===== config.mk =====
export PLATFORM = ihp-sg13g2
export DESIGN_NAME = dvp_source
export DESIGN_NICKNAME = d
export VERILOG_FILES = /design/src/rtl/dvp_source.sv
export SDC_FILE = /design/constraint.sdc
export NUM_CORES = 1
export LEC_CHECK = 0
export BUFFER_PORTS_ARGS = -buffer_cell sg13g2_buf_2
export CAP_MARGIN = 20
export CELL_PAD_IN_SITES_DETAIL_PLACEMENT = 0
export CELL_PAD_IN_SITES_GLOBAL_PLACEMENT = 2
export CORE_UTILIZATION = 39
export DETAILED_ROUTE_END_ITERATION = 10
export GPL_TIMING_DRIVEN = 0
export HOLD_SLACK_MARGIN = 0.1
export PLACE_DENSITY = 0.8
export SYNTH_ARGS = -nofsm -noshare
export SYNTH_HDL_FRONTEND = slang
export SYNTH_SLANG_ARGS = --single-unit

===== constraint.sdc =====
create_clock -name pixclk -period 1.5 [get_ports pixclk]
set_input_delay 0.075 -clock pixclk [delete_from_list [all_inputs] [get_ports pixclk]]
set_output_delay 0.075 -clock pixclk [all_outputs]
set_load 0.005 [all_outputs]

===== src/rtl/dvp_source.sv =====
// OV5640-style DVP camera emulator: RGB565 valid/ready stream in, VSYNC/HREF/byte stream out.
// Optional macro DVP_SOURCE_TEST_PATTERN_EN adds a test_mode input driving an internal 8-bar colour generator.
module dvp_source #(
    parameter int H_PIXELS    = 1280,
    parameter int H_TOTAL     = 3300,
    parameter int V_ACTIVE    = 720,
    parameter int VS_LINES    = 4,
    parameter int V_BP        = 20,
    parameter int V_TOTAL     = 750,
    parameter int HCOUNT_BITS = 12,
    parameter int VCOUNT_BITS = 11
) (
    input  logic        pixclk,
    input  logic        reset,
    input  logic        enable,
`ifdef DVP_SOURCE_TEST_PATTERN_EN
    input  logic        test_mode,
`endif
    input  logic [15:0] s_data,
    input  logic        s_valid,
    output logic        s_ready,
    output logic        o_vsync,
    output logic        o_href,
    output logic [7:0]  o_data,
    output logic        o_frame_start,
    output logic        o_underflow
);

    localparam logic [HCOUNT_BITS-1:0] H_LAST = HCOUNT_BITS'(H_TOTAL - 1);
    localparam logic [VCOUNT_BITS-1:0] V_LAST = VCOUNT_BITS'(V_TOTAL - 1);
    localparam int ACT_BEG = VS_LINES + V_BP;
    localparam int ACT_END = VS_LINES + V_BP + V_ACTIVE;

    typedef enum logic {IDLE, RUN} state_t;

    state_t                 state, state_nx;
    logic [HCOUNT_BITS-1:0] h_cnt, h_cnt_nx;
    logic [VCOUNT_BITS-1:0] v_cnt, v_cnt_nx;
    logic                   run, h_last, v_last;
    logic                   vs_c, act_line, href_c, slot, frame_start_c;
    logic [15:0]            px_data;
    logic                   px_valid;
    logic [7:0]             lo_byte;

    assign run           = (state == RUN);
    assign h_last        = (h_cnt == H_LAST);
    assign v_last        = (v_cnt == V_LAST);
    assign vs_c          = (int'(v_cnt) < VS_LINES);
    assign act_line      = (int'(v_cnt) >= ACT_BEG) && (int'(v_cnt) < ACT_END);
    assign href_c        = act_line && (int'(h_cnt) < 2 * H_PIXELS);
    assign slot          = run && href_c && !h_cnt[0];
    assign frame_start_c = run && (h_cnt == '0) && (v_cnt == '0);

    always_comb begin
        state_nx = state;
        h_cnt_nx = h_cnt;
        v_cnt_nx = v_cnt;
        case (state)
            IDLE: begin
                h_cnt_nx = '0;
                v_cnt_nx = '0;
                if (enable) state_nx = RUN;
            end
            RUN: begin
                if (h_last) begin
                    h_cnt_nx = '0;
                    if (v_last) begin
                        // enable only matters here, so a running frame is never cut short
                        v_cnt_nx = '0;
                        if (!enable) state_nx = IDLE;
                    end else begin
                        v_cnt_nx = v_cnt + 1'b1;
                    end
                end else begin
                    h_cnt_nx = h_cnt + 1'b1;
                end
            end
            default: state_nx = IDLE;
        endcase
    end

`ifdef DVP_SOURCE_TEST_PATTERN_EN
    localparam int BAR_W = H_PIXELS / 8;

    logic       tp_on;
    logic [2:0] bar_idx;

    function automatic logic [15:0] bar_color(input logic [2:0] bar);
        case (bar)
            3'd0:    bar_color = 16'hFFFF;
            3'd1:    bar_color = 16'hFFE0;
            3'd2:    bar_color = 16'h07FF;
            3'd3:    bar_color = 16'h07E0;
            3'd4:    bar_color = 16'hF81F;
            3'd5:    bar_color = 16'hF800;
            3'd6:    bar_color = 16'h001F;
            default: bar_color = 16'h0000;
        endcase
    endfunction

    assign bar_idx = 3'((int'(h_cnt) / 2) / BAR_W);
    assign s_ready = slot && !tp_on;

    always_comb begin
        px_data  = s_data;
        px_valid = s_valid;
        if (tp_on) begin
            px_data  = bar_color(bar_idx);
            px_valid = 1'b1;
        end
    end

    // test_mode is latched only on edges that start a new frame
    always_ff @(posedge pixclk) begin
        if (reset) begin
            tp_on <= 1'b0;
        end else if (enable && ((state == IDLE) || (run && h_last && v_last))) begin
            tp_on <= test_mode;
        end
    end
`else
    assign s_ready  = slot;
    assign px_data  = s_data;
    assign px_valid = s_valid;
`endif

    always_ff @(posedge pixclk) begin
        if (reset) begin
            state         <= IDLE;
            h_cnt         <= '0;
            v_cnt         <= '0;
            o_vsync       <= 1'b0;
            o_href        <= 1'b0;
            o_frame_start <= 1'b0;
            o_data        <= '0;
            o_underflow   <= 1'b0;
        end else begin
            state         <= state_nx;
            h_cnt         <= h_cnt_nx;
            v_cnt         <= v_cnt_nx;
            o_vsync       <= run && vs_c;
            o_href        <= run && href_c;
            o_frame_start <= frame_start_c;
            if (slot) begin
                o_data <= px_valid ? px_data[15:8] : 8'h00;
            end else if (run && href_c) begin
                o_data <= lo_byte;
            end else begin
                o_data <= '0;
            end
            // a missing pixel outranks the frame-start clear on the same edge
            if (!run) begin
                o_underflow <= 1'b0;
            end else if (slot && !px_valid) begin
                o_underflow <= 1'b1;
            end else if (frame_start_c) begin
                o_underflow <= 1'b0;
            end
        end
    end

    // low byte of the pixel in flight; a missing pixel sends zero for both bytes
    always_ff @(posedge pixclk) begin
        if (slot) lo_byte <= px_valid ? px_data[7:0] : 8'h00;
    end

endmodule


Yosys cells after proc, flatten, opt, wreduce, memory -nomap -nowiden

Cells that the tools add are included.

Register bits: 44
Logic and storage cells: 47

$add $sub $neg: 2
$lt $le $gt $ge: 4
Eq/ne operators: 3
Muxes and demuxes: 14
Bitwise logic cells: 1
Reductions and logical operators: 14

Operators with widths:

| operator              | number |
|---|---|
| $mux 8                | 3 |
| $pmux 12 s2           | 1 |
| $mux 11               | 2 |
| $pmux 11 s2           | 1 |
| $add 12x1->12 const B | 1 |
| $eq 12x12->1 const B  | 1 |
| $logic_not 12->1      | 1 |
| $lt 12x12->1 const B  | 1 |
| $mux 12               | 1 |
| $add 11x1->11 const B | 1 |
| $eq 11x10->1 const B  | 1 |
| $ge 11x5->1 const B   | 1 |
| $logic_not 11->1      | 1 |
| $lt 11x10->1 const B  | 1 |
| $lt 11x3->1 const B   | 1 |
| $logic_and 1x1->1     | 8 |
| $mux 1                | 5 |
| $logic_not 1->1       | 2 |
| $ne 2x1->1 const B    | 1 |
| $pmux 1 s2            | 1 |
| $reduce_bool 2->1     | 1 |
| $reduce_or 2->1       | 1 |
| $not 1->1             | 1 |

Longest topological paths before layout

Gate-level depths: netlist of the first run.

Word-level depth: 7
Depth in mapped cells: 7
Depth with buffers taken out: 5

Worst setup path before layout of the first run

OpenSTA, ideal clock, no wires.

Path type: reg2reg
From: register h_cnt[3]
To: register state, in the netlist run
Arrival time: 0.968 ns
Required time: 1.380 ns
Setup slack: 0.412 ns
Cell stages (with the launch flop): 7
Cell sequence: dfrbpq_1 > or4_1 > or3_2 > nor4_2 > a21o_2 > buf_8 > o21ai_1

Cells in the longest elaborated chain, start to end: 3

Ends and longest elaborated chain:

| element                | RTL line | RTL |
|---|---|---|
| from (decl)            | 37       | `logic [HCOUNT_BITS-1:0] h_cnt, h_cnt_nx;` |
| from (signal assigned) | 139      | `h_cnt <= h_cnt_nx;` |
| $eq 12x12->1           | 46       | `assign h_last = (h_cnt == H_LAST);` |
| $mux 1                 | 65       | `if (h_last) begin` |
| $pmux 1 s2             | 58       | `case (state)` |
| to (signal assigned)   | 138      | `state <= state_nx;` |
| to (decl)              | 36       | `state_t state, state_nx;` |

No other way between the ends.
A chain may end at the register's enable or synchronous reset.

Worst setup path after layout of the first run

From: register v_cnt[8]
To: register o_data[4]

Cells in the longest elaborated chain, start to end: 6
Elaborated cells on any way between the ends: 8
Classes of those cells: 2 x order compare; 2 x mux; 4 x reduce/logical

Ends and longest elaborated chain:

| element                                     | RTL line | RTL |
|---|---|---|
| from (decl)                                 | 38       | `logic [VCOUNT_BITS-1:0] v_cnt, v_cnt_nx;` |
| from (signal assigned)                      | 140      | `v_cnt <= v_cnt_nx;` |
| $ge 11x5->1 or $lt 11x10->1 (tied branches) | 49       | `assign act_line = (int'(v_cnt) >= ACT_BEG) && (int'(v_cnt) < ACT_END);` |
| $logic_and 1x1->1 (*)                       | 49       |  |
| $logic_and 1x1->1 (*)                       | 50       | `assign href_c = act_line && (int'(h_cnt) < 2 * H_PIXELS);` |
| $logic_and 1x1->1 (*)                       | 51, 146  |  |
| $mux 8 or $logic_and 1x1->1 (tied branches) | 146, 51  |  |
| $mux 8 (*)                                  | 144      | `if (slot) begin` |
| to (signal assigned)                        | 145      | `o_data <= px_valid ? px_data[15:8] : 8'h00;` |
| to (signal assigned)                        | 147      | `o_data <= lo_byte;` |
| to (decl)                                   | 24       | `output logic [7:0] o_data,` |

Every way passes the cells marked *; elsewhere a longest branch is shown, timed or not.

==> impl_results.md, run 1 <==
- Outcome: finished, final reports clean
- Via count: 1620
- Port buffer count: 31
- Max Cap Violations: 0
- Ports: 33
- Routability Congestion: 0.4355
- CP peak stage delay: 220 ps
- Share of layout cells above drive strength 1: 16.20%
- Fill cells: 588
- First-pass GRT wire length: 10680 um
- Die ar.: 18160 um^2
- Setup TNS: 0 ps
- WS Path Type: register to register
- CP Max Fanout: 8
- Rows: 26
- Yosys warns: 1
- Maximum clock frequency: 760.4 MHz
- Pwr/cell area: 445.0 nW/um^2
- N_diodes: 0
- Layer with the highest usage: Metal2
- Largest net degree at the start of global routing: 9
- Root Buffer Master: buf_4
- Via density: 5.047
- CP Cell Sequence: nor2_1, nand3_1, a22oi_1, or3_1, buf_1, buf_1, nor2_1
- Total detailed-routing wirelength: 6717 um
- RSZ-0062 raised after global routing: false
- WL/cell: 20.93 um
- Final setup fails: 0
- Clk buf depth: 2
- Clock transition at path regs: 50 ps
- CTS tree: done
- N_taps: 0
- DRT Metal2 WL: 3548 um
- Syn avg cell area: 18.48 um^2
- Cells after Synth: 210
- Area growth from synthesis to layout: 27.77%
- GR Overflow Total: 0
- Die Height: 134.8 um
- Metal3 Resource Use GR: 9.355%
- Total Nets Final: 339
- Detailed Routing Iterations Pass 1: 4
- CORE AREA: 9765 um^2
- Max Transition Viols Final: 0
- Data arrival, critical path: 1420 ps
- DP Cell Count: 291
- Clk sink count: 44
- Metal4 Resource Use GR: 0%
- Hold Path Class: input port to register
- Mapped cell area: 3881 um^2
- Vias in the first global route: 1759
- Pleak: 318.2 nW
- Initial antenna violation count: 0
- Initial Utilization: 39.74%
- Finished Layout Cells: 321
- Fin crit share: 87.68%
- Overall global routing resource usage: 5.465%
- CP Capture Type: register
- Clock Latency Late Sink: 230 ps
- Critical Path RT: 1600 ps
- Max VDD drop: 0.002117 V
- Post-DP HPWL: 4944 um
- Metal2 GRT Util: 12.87%
- Max-fanout violation count: 0
- Min cycle time layout: 1315 ps
- Slew @ Worst Pin: 329.7 ps
- CP startpoint kind: register
- Slowest stage cell, crit path: dfrbpq_1
- Post-route DRC: 0
- Total CTS buffers: 9
- Die Wd: 134.8 um
- Synth cell types: 32
- Synth Register Bits: 44
- Deepest level of the CTS H-tree: 3
- Fin Clk Skew: 6.153 ps
- WL Metal3: 3105 um
- Util after Layout: 50.78%
- WL Metal4: 63 um
- Hold Fails Final Rpt: 0
- Slew headroom: 86.85%
- Sequential share of the synthesized area: 55.54%
- DRT iter0 DRCs: 44
- Routed Antenna Nets: 0
==> flip-flops by register name, indices dropped and copies added (netlist names) <==
name	flops
o_underflow	1
lo_byte	8
o_vsync	1
h_cnt	12
o_frame_start	1
o_data	8
run	1
o_href	1
v_cnt	11
==> what timing repair did <==
action                     CTS  global route
resized for setup            0             2
setup endpoints to repair    0            16
hold endpoints to repair    15             3
setup buffers                0             0
hold buffers                14             3
==> worst paths after layout <==
check                           start                        to  slack (ps)  cells after the start
max             v_cnt[8]$_SDFFE_PP0P_      o_data[4]$_SDFF_PP0_         180                      7
min                         s_data[2]  lo_byte[2]$_SDFFCE_PN0P_         110                      3
min reg2reg  lo_byte[6]$_SDFFCE_PN0P_  lo_byte[6]$_SDFFCE_PN0P_         320                      1
max reg2reg     v_cnt[8]$_SDFFE_PP0P_      o_data[4]$_SDFF_PP0_         180                      7
==> power by group <==
group / internal (W) / total (W) / switching, W
Sequential: 0.00159 / 0.00159 / 0.00000247
Clock: 0.000229 / 0.000493 / 0.000264
Combinational: 0.0000631 / 0.000120 / 0.0000572
==> per-layer routing <==
| layer | share of wire (%) | vias up |
|---|---|---|
| Metal2 | 53 | 687 |
| Metal5 | 0 | - |
| Metal1 | - | 924 |
| Metal4 | 0.94 | 0 |
| Metal3 | 46 | 9 |
==> logic make-up after synthesis <==
kind of cell	synth area share (%)
buf+inv	4.301
other cells	0.1870
flops	55.54
mux	3.740
compound gates	5.555
simple gates	22.82
xor+xnor	7.855
==> Yosys cell counts, drive strengths merged <==
library cell,number,area [um^2]
a21o,2,27.22
a21oi,8,72.58
a22oi,9,97.64
and2,12,108.9
and3,1,12.70
and4,2,29.03
buf,11,128.8
dfrbpq,44,2156
inv,7,38.10
mux2,8,145.2
nand2,11,79.83
nand2b,2,18.14
nand3,8,72.58
nand4,8,87.09
nor2,35,254.0
nor2b,2,18.14
nor3,4,43.55
nor4,6,87.09
o21ai,2,18.14
or2,2,18.14
or3,2,27.22
or4,2,29.03
tiehi,1,7.258
xnor2,14,203.2
xor2,7,101.6
==> area by class of cell <==
type / instances / area, um^2 / area share [%]
Buffer: 11 / 128.8 / 2.598
Timing Repair Buffer: 55 / 613.3 / 12.37
Clock buffer: 9 / 130.6 / 2.634
Tie cell: 44 / 319.3 / 6.440
Inverter: 7 / 38.10 / 0.7684
Clock inverter: 4 / 21.77 / 0.4391
Multi-Input combinational cell: 147 / 1551 / 31.28
Sequential cell: 44 / 2156 / 43.47
==> stage by stage <==
stage                     instance area [um^2]  power (W)  hold WS (ps)  setup slack, ps
after floorplan                           4193   0.001669         130.9            411.8
after global placement                    4474   0.001703         249.4            242.0
final                                     4959   0.002207         113.4            184.9
after CTS                                 4906   0.002225         100.5            60.73
after global routing                      4959   0.002294         101.4            21.56
after detailed placement                  4525   0.001708         248.0            77.23
==> cells in the final DEF, fill, tap and decap left out, types with 7 or more instances in the layout <==
| cell type | instances |
|---|---|
| a21oi_1 | 8 |
| a22oi_1 | 9 |
| and2_1 | 12 |
| buf_1 | 11 |
| buf_2 | 34 |
| buf_4 | 11 |
| dfrbpq_1 | 44 |
| dlygate4sd3_1 | 17 |
| inv_1 | 11 |
| mux2_1 | 8 |
| nand2_1 | 11 |
| nand3_1 | 8 |
| nand4_1 | 8 |
| nor2_1 | 35 |
| tiehi | 44 |
| xnor2_1 | 14 |
| xor2_1 | 7 |
==> critical path: cells and delay by family (launching register included) <==
| kind | cells | cell delay [ps] |
|---|---|---|
| compound gates | 1 | 160 |
| simple gates | 4 | 530 |
| flops | 1 | 220 |
| buf+inv | 2 | 280 |
No activity file was read; power rests on OpenSTA's default activity.
==> run 2: changes to the inputs <==
ABC_AREA = 1   (was unset)
CORE_UTILIZATION = 37   (was 39)
PLACE_DENSITY = 0.81   (was 0.8)
==> run 2 against run 1 <==
Synthesized cell count up 34%; critical path type is now register to primary output; fmax down 2.5%; largest cell class unchanged; total power is 1.7% higher; register-to-register slack hardly changed; setup slack got worse by 34 ps; sequential power about the same.
==> impl_results.md, run 2 <==
- Pwr/cell area: 432.4 nW/um^2 (was 445.0 nW/um^2)
- Port buffer count: 31 (unchanged)
- Final instance area: 5187 um^2 (was 4959 um^2)
- Root Buffer Master: buf_4 (unchanged)
- Synth Register Bits: 44 (unchanged)
- Die Wd: 140.1 um (was 134.8 um)
- Detailed Routing Iterations Pass 1: 4 (unchanged)
- Area growth from synthesis to layout: 27.01% (was 27.77%)
- Most common cell after layout, fill and taps aside: nand2_1
- CP Cell Sequence: nand2_2, inv_1, nand4_1, nand2b_1, buf_2, buf_4, nand2_2, nor2_2, buf_8, buf_2 (was nor2_1, nand3_1, a22oi_1, or3_1, buf_1, buf_1, nor2_1)
- Clock Latency Late Sink: 230 ps (about the same)
- Deepest level of the CTS H-tree: 3 (unchanged)
- Slew headroom: 89.92% (was 86.85%)
- Clock transition at path regs: 50 ps (about the same)
- Vias in the first global route: 2094 (was 1759)
- Synth area leaders: dfrbpq_1 (53%), nand2_1 (9.2%), nor2_1 (6.8%) (was dfrbpq_1 (56%), nor2_1 (6.5%), xnor2_1 (5.2%))
- Post-DP HPWL: 5913 um (was 4944 um)
- Hold Fails Final Rpt: 0 (unchanged)
- Outcome: finished, final reports clean (unchanged)
- Initial antenna violation count: 0 (unchanged)
- Total CTS buffers: 9 (unchanged)
- DRT iter0 DRCs: 70 (was 44)
- Routed Antenna Nets: 0 (unchanged)
- GR Overflow Total: 0 (unchanged)
- Hold Path Class: input port to register (unchanged)
- WL Metal3: 3450 um (was 3105 um)
- Clk buf depth: 2 (unchanged)
- DRT Metal2 WL: 3974 um (was 3548 um)
- Die Height: 140.1 um (was 134.8 um)
- Yosys warns: 1 (unchanged)
- CP startpoint kind: register (unchanged)
- Fin crit share: 89.95% (was 87.68%)
- Overall global routing resource usage: 5.621% (was 5.465%)
- WL/cell: 18.97 um (was 20.93 um)
- DP Cell Count: 366 (was 291)
- Routability Congestion: 0.4800 (was 0.4355)
- Total Nets Final: 414 (was 339)
- WS Path Type: register to primary output (was register to register)
- Post-synth top area cell: dfrbpq_1 (unchanged)
- First-pass GRT wire length: 12350 um (was 10680 um)
- WL Metal4: 88 um (was 63 um)
- Max-fanout violation count: 0 (unchanged)
- Most frequent cells in the layout: nand2_1 (51), inv_1 (44), tiehi (44) (was dfrbpq_1 (44), tiehi (44), nor2_1 (35))
- CP Max Fanout: 8 (unchanged)
- CORE AREA: 10680 um^2 (was 9765 um^2)
- CP peak stage delay: 200 ps (was 220 ps)
- Max Transition Viols Final: 0 (unchanged)
- Synth cell count leaders: nand2_1 (52), dfrbpq_1 (44), inv_1 (41) (was dfrbpq_1 (44), nor2_1 (35), xnor2_1 (14))
- Via density: 5.121 (was 5.047)
- Syn avg cell area: 14.53 um^2 (was 18.48 um^2)
- Critical Path RT: 1420 ps (was 1600 ps)
- Reg with most FFs: h_cnt (unchanged)
- Post-route DRC: 0 (unchanged)
- N_taps: 0 (unchanged)
- Max VDD drop: 0.004366 V (was 0.002117 V)
- CTS tree: done (unchanged)
- Clk sink count: 44 (unchanged)
- Fin Clk Skew: 7.892 ps (was 6.153 ps)
- CP Capture Type: primary output (was register)
- Rows: 27 (was 26)
- Pleak: 358.8 nW (was 318.2 nW)
- Data arrival, critical path: 1270 ps (was 1420 ps)
- Total detailed-routing wirelength: 7513 um (was 6717 um)
- N_diodes: 0 (unchanged)
- Finished Layout Cells: 396 (was 321)
- Cells after Synth: 281 (was 210)
- Sequential share of the synthesized area: 52.78% (was 55.54%)
- Initial Utilization: 38.24% (was 39.74%)
- Largest net degree at the start of global routing: 9 (unchanged)
- RSZ-0062 raised after global routing: false (unchanged)
- Via count: 2028 (was 1620)
- Slew @ Worst Pin: 252.9 ps (was 329.7 ps)
- Slowest stage cell, crit path: dfrbpq_1 (unchanged)
- Maximum clock frequency: 741.2 MHz (was 760.4 MHz)
- Die ar.: 19620 um^2 (was 18160 um^2)
- Biggest regs: h_cnt x12, v_cnt x11 (unchanged)
- Mapped cell area: 4084 um^2 (was 3881 um^2)
- Most common cell in the netlist: nand2_1 (was dfrbpq_1)
- Max reg flops: 12 (unchanged)
- Primary FF master, synth: dfrbpq_1 (unchanged)
- Post-synth top area share: 52.78% (was 55.54%)
- Placed inst area: 4757 um^2 (was 4525 um^2)
- Synth cell types: 23 (was 32)
- Max Cap Violations: 0 (unchanged)
- Ports: 33 (unchanged)
- Min cycle time layout: 1349 ps (was 1315 ps)
- Share of layout cells above drive strength 1: 15.15% (was 16.20%)
- Final setup fails: 0 (unchanged)
- Fill cells: 675 (was 588)
[run 2: changes by cell type in the layout (fill, tap and decap cells not counted), moves of 9 or more]
cell and change:
nor3_1 +14, a22oi_1 -9, and2_1 -12, nand2_1 +40, inv_1 +33, xnor2_1 -14
a21oi_1 +16, nand4_1 +17
[run 2: per-stage QoR]
step	power [W]	setup TNS (ps)	util [%]	setup WS (ps)	hold WS [ps]
after global routing	0.002337	0	48.57	1.379	105.1
after detailed placement	0.001747	-508.9	44.55	-98.19	251.8
after floorplan	0.001701	0	-	417.7	155.7
after global placement	0.001741	0	43.80	136.2	243.1
final	0.002243	0	48.57	150.8	108.4
after CTS	0.002265	0	47.98	13.65	102.7
[run 2: repair_timing]
action	4_1_cts	5_1_grt
hold buffers	12	1
setup endpoints to repair	8	29
gates resized for setup	2	9
pin swaps	1	2
setup buffers	2	2
hold endpoints to repair	12	1
[run 2: worst max-delay path, delay by kind of cell (launching register included)]
family        cells  cell delay (ps)
flops             1              200
buf+inv           5              370
simple gates      5              460
[run 2: path summary, 6_finish.rpt]
check | start | end | slack [ps] | cells past startpoint
max | v_cnt[7]$_SDFFE_PP0P_ | s_ready | 150 | 10
min | s_data[10] | o_data[2]$_SDFF_PP0_ | 110 | 5
max reg2reg | v_cnt[7]$_SDFFE_PP0P_ | lo_byte[6]$_SDFFCE_PN0P_ | 170 | 12
min reg2reg | v_cnt[10]$_SDFFE_PP0P_ | v_cnt[10]$_SDFFE_PP0P_ | 290 | 2
[run 2: logic make-up (layout without fill, tap and decap cells)]
logic type	after synthesis	after routing	synth area share, %
buffers and inverters	51	123	7.863
flip-flops	44	44	52.78
AND/OR/NAND/NOR	154	154	32.03
other	1	44	0.1777
AO/OA/AOI/OAI	31	31	7.152
[run 2: cell type report]
type / count / area [um^2] / share of cell area [%]
tie: 44 / 319.3 / 6.156
inverter: 42 / 232.2 / 4.477
clock inverter: 4 / 21.77 / 0.4197
sequential: 44 / 2157 / 41.59
multi-input combinational: 185 / 1604 / 30.92
clock buffer: 9 / 130.6 / 2.518
timing repair buffer: 59 / 631.4 / 12.17
buffer: 9 / 90.72 / 1.749
[run 2: routing by layer]
layer / global-route usage, % / share of wire, %
Metal5: 0 / 0
Metal2: 13.95 / 53
Metal3: 9.099 / 46
Metal4: 0 / 1.2
[run 2: report_power, final]
group | switching, W | total (W) | internal, W
clock | 0.000266 | 0.000495 | 0.000229
sequential | 0.0000139 | 0.00162 | 0.00161
combinational | 0.0000681 | 0.000125 | 0.0000573
total | 0.000348 | 0.00224 | 0.00189
==> run 3: changes to the inputs <==
REMOVE_ABC_BUFFERS = 1   (was unset)
==> run 3 against run 2 <==
Largest cell class unchanged; global-route usage fell by 0.093 points; setup slack got worse by 33 ps; die area unchanged; combinational power rose by 3%; sequential share of layout area is 0.11 points higher.
==> impl_results.md, run 3 (same netlist as run 2, synthesis figures left out) <==
- Critical Path Source: h_cnt[0]$_SDFF_PP0_ (was v_cnt[7]$_SDFFE_PP0P_)
- CP Cell Sequence: buf_1, nand2_2, nor2_1, nand3b_1, nand2_2, buf_2, nand2_1, nand2_1, nand2_1, nor2b_1 (was nand2_2, inv_1, nand4_1, nand2b_1, buf_2, buf_4, nand2_2, nor2_2, buf_8, buf_2)
- Multi-input combinational cell area: 1615 um^2 (was 1604 um^2)
- First-pass GRT wire length: 12210 um (was 12350 um)
- Hold Slack: 112.7 ps (was 108.4 ps)
- Initial Utilization: 38.24% (unchanged)
- Worst path depth: 10 (unchanged)
- Max reg flops: 12 (unchanged)
- Max-fanout violation count: 0 (unchanged)
- Via count: 1991 (was 2028)
- Pleak: 354.7 nW (was 358.8 nW)
- Reg with most FFs: h_cnt (unchanged)
- Util after Layout: 48.40% (was 48.57%)
- Fin crit share: 92.15% (was 89.95%)
- Total Nets Final: 414 (unchanged)
- Root Buffer Master: buf_4 (unchanged)
- Post-DP HPWL: 5913 um (about the same)
- Deepest level of the CTS H-tree: 3 (unchanged)
- DRT Metal2 WL: 4309 um (was 3974 um)
- Routability Congestion: 0.4685 (was 0.4800)
- Max Transition Viols Final: 0 (unchanged)
- Rows: 27 (unchanged)
- Most common cell after layout, fill and taps aside: nand2_1 (unchanged)
- Max VDD drop: 0.003547 V (was 0.004366 V)
- CP endpoint: v_cnt[9]$_SDFFE_PP0P_ (was s_ready)
- Die Height: 140.1 um (unchanged)
- Die Wd: 140.1 um (unchanged)
- CP startpoint kind: register (unchanged)
- Port buffer count: 32 (was 31)
- CP peak stage delay: 200 ps (about the same)
- R2r setup slk: 120 ps (was 170 ps)
- Data arrival, critical path: 1490 ps (was 1270 ps)
- Slowest stage cell, crit path: nand3b_1 (was dfrbpq_1)
- Total detailed-routing wirelength: 7687 um (was 7513 um)
- CP Capture Type: register (was primary output)
- Vias in the first global route: 2067 (was 2094)
- N_taps: 0 (unchanged)
- Setup TNS: 0 ps (unchanged)
- Worst R2R Start: h_cnt[0]$_SDFF_PP0_ (was v_cnt[7]$_SDFFE_PP0P_)
- Most frequent cells in the layout: nand2_1 (51), inv_1 (44), dfrbpq_1 (44), tiehi (44), nor2_1 (37) (was nand2_1 (51), inv_1 (44), tiehi (44))
- FF-to-FF path depth: 10 (was 12)
- N_diodes: 0 (unchanged)
- Placed inst area: 4719 um^2 (was 4757 um^2)
- Cell family with most CP delay: simple AND/OR/NAND/NOR gates (unchanged)
- WL Metal4: 42 um (was 88 um)
- Clock transition at path regs: 50 ps (about the same)
- Area growth from synthesis to layout: 26.57% (was 27.01%)
- Slew headroom: 90.52% (was 89.92%)
- Fill cells: 678 (was 675)
- Initial antenna violation count: 0 (unchanged)
- Final instance area: 5169 um^2 (was 5187 um^2)
- WS Path Type: register to register (was register to primary output)
- Clk buf depth: 2 (unchanged)
- Setup WS pre-CTS: -43.27 ps (was -98.19 ps)
- Hold Fails Final Rpt: 0 (unchanged)
- Register area: 2156 um^2 (was 2157 um^2)
- Biggest regs: h_cnt x12, v_cnt x11 (unchanged)
- Clk sink count: 44 (unchanged)
- Max Cap Violations: 0 (unchanged)
- Outcome: finished, final reports clean (unchanged)
- Hold Path Class: input port to register (unchanged)
- CTS tree: done (unchanged)
- Share of layout cells above drive strength 1: 14.65% (was 15.15%)
- Clock Latency Late Sink: 230 ps (about the same)
- WL Metal3: 3334 um (was 3450 um)
- Maximum clock frequency: 723.5 MHz (was 741.2 MHz)
- CP Max Fanout: 8 (unchanged)
- WL/cell: 19.41 um (was 18.97 um)
- WP buf/inv: 2 (was 5)
- Critical Path RT: 1600 ps (was 1420 ps)
- RSZ-0062 raised after global routing: false (unchanged)
- Via density: 5.028 (was 5.121)
- Pwr/cell area: 435.1 nW/um^2 (was 432.4 nW/um^2)
- Min cycle time layout: 1382 ps (was 1349 ps)
- RR Endpoint: v_cnt[9]$_SDFFE_PP0P_ (was lo_byte[6]$_SDFFCE_PN0P_)
- Post-route DRC: 0 (unchanged)
- Total CTS buffers: 9 (unchanged)
- Routed Antenna Nets: 0 (unchanged)
- Detailed Routing Iterations Pass 1: 4 (unchanged)
- DRT iter0 DRCs: 147 (was 70)
- Overall global routing resource usage: 5.529% (was 5.621%)
- Largest net degree at the start of global routing: 9 (unchanged)
- GR Overflow Total: 0 (unchanged)
- Fin Clk Skew: 4.259 ps (was 7.892 ps)
- Most used cell, CP: nand2_1
- Ports: 33 (unchanged)
- Die ar.: 19620 um^2 (unchanged)
- Final WS setup: 117.8 ps (was 150.8 ps)
- CORE AREA: 10680 um^2 (unchanged)
- Final setup fails: 0 (unchanged)
- Slew @ Worst Pin: 237.6 ps (was 252.9 ps)
## run 3: cell types whose count changed in the layout (fill, tap and decap cells not counted), sizes merged
cell	delta
buf	-2
dlygate4sd3	+2
## run 3: layout make-up
type,instances,area share (%)
Timing Repair Buffer,68,13.44
Clock buffer,9,2.527
Multi-Input combinational cell,185,31.24
Sequential cell,44,41.70
Inverter,42,4.493
Tie cell,44,6.178
Clock inverter,4,0.4212
## run 3: worst min-delay path by stage
stage	startpoint	endpoint	slack [ps]	depth (start not counted)
final	s_data[10]	o_data[2]$_SDFF_PP0_	110	5
after global routing	s_data[10]	o_data[2]$_SDFF_PP0_	110	5
after CTS	s_data[8]	o_data[0]$_SDFF_PP0_	100	5
after detailed placement	s_data[0]	lo_byte[0]$_SDFFCE_PN0P_	250	3
after global placement	s_data[0]	lo_byte[0]$_SDFFCE_PN0P_	250	3
after floorplan	reset	o_data[0]$_SDFF_PP0_	130	1
## run 3: metal layers
metal	GRT usage, %	up-vias	part of all wire, %
Metal5	0	-	0
Metal4	0	0	0.55
Metal1	-	1134	-
Metal2	14.12	849	56
Metal3	8.649	8	43
## run 3: worst reg2reg max path, delay by kind of cell, from the launching register on
| kind | cells | stage delay [ps] |
|---|---|---|
| buffers and inverters | 2 | 310 |
| and+or+nand+nor | 8 | 760 |
| DFF | 1 | 180 |
## run 3: timing repair
item                       4_1_cts  5_1_grt
pin swaps                        0        2
hold endpoints to repair        13        1
setup endpoints to repair        6       20
cloned                           0        0
setup buffers                    0        5
gates resized for setup          1        7
hold buffers                    14        1
## run 3: per-stage QoR
step                      total power (W)  cells
after floorplan                  0.001693    315
after detailed placement         0.001744    364
after global routing             0.002346    396
after global placement           0.001736    347
final                            0.002249    396
after CTS                        0.002268    390
## run 3: power breakdown
part	switching, W	total, W	internal (W)
clock	0.000271	0.000500	0.000229
combinational	0.0000700	0.000129	0.0000588
sequential	0.0000118	0.00162	0.00161
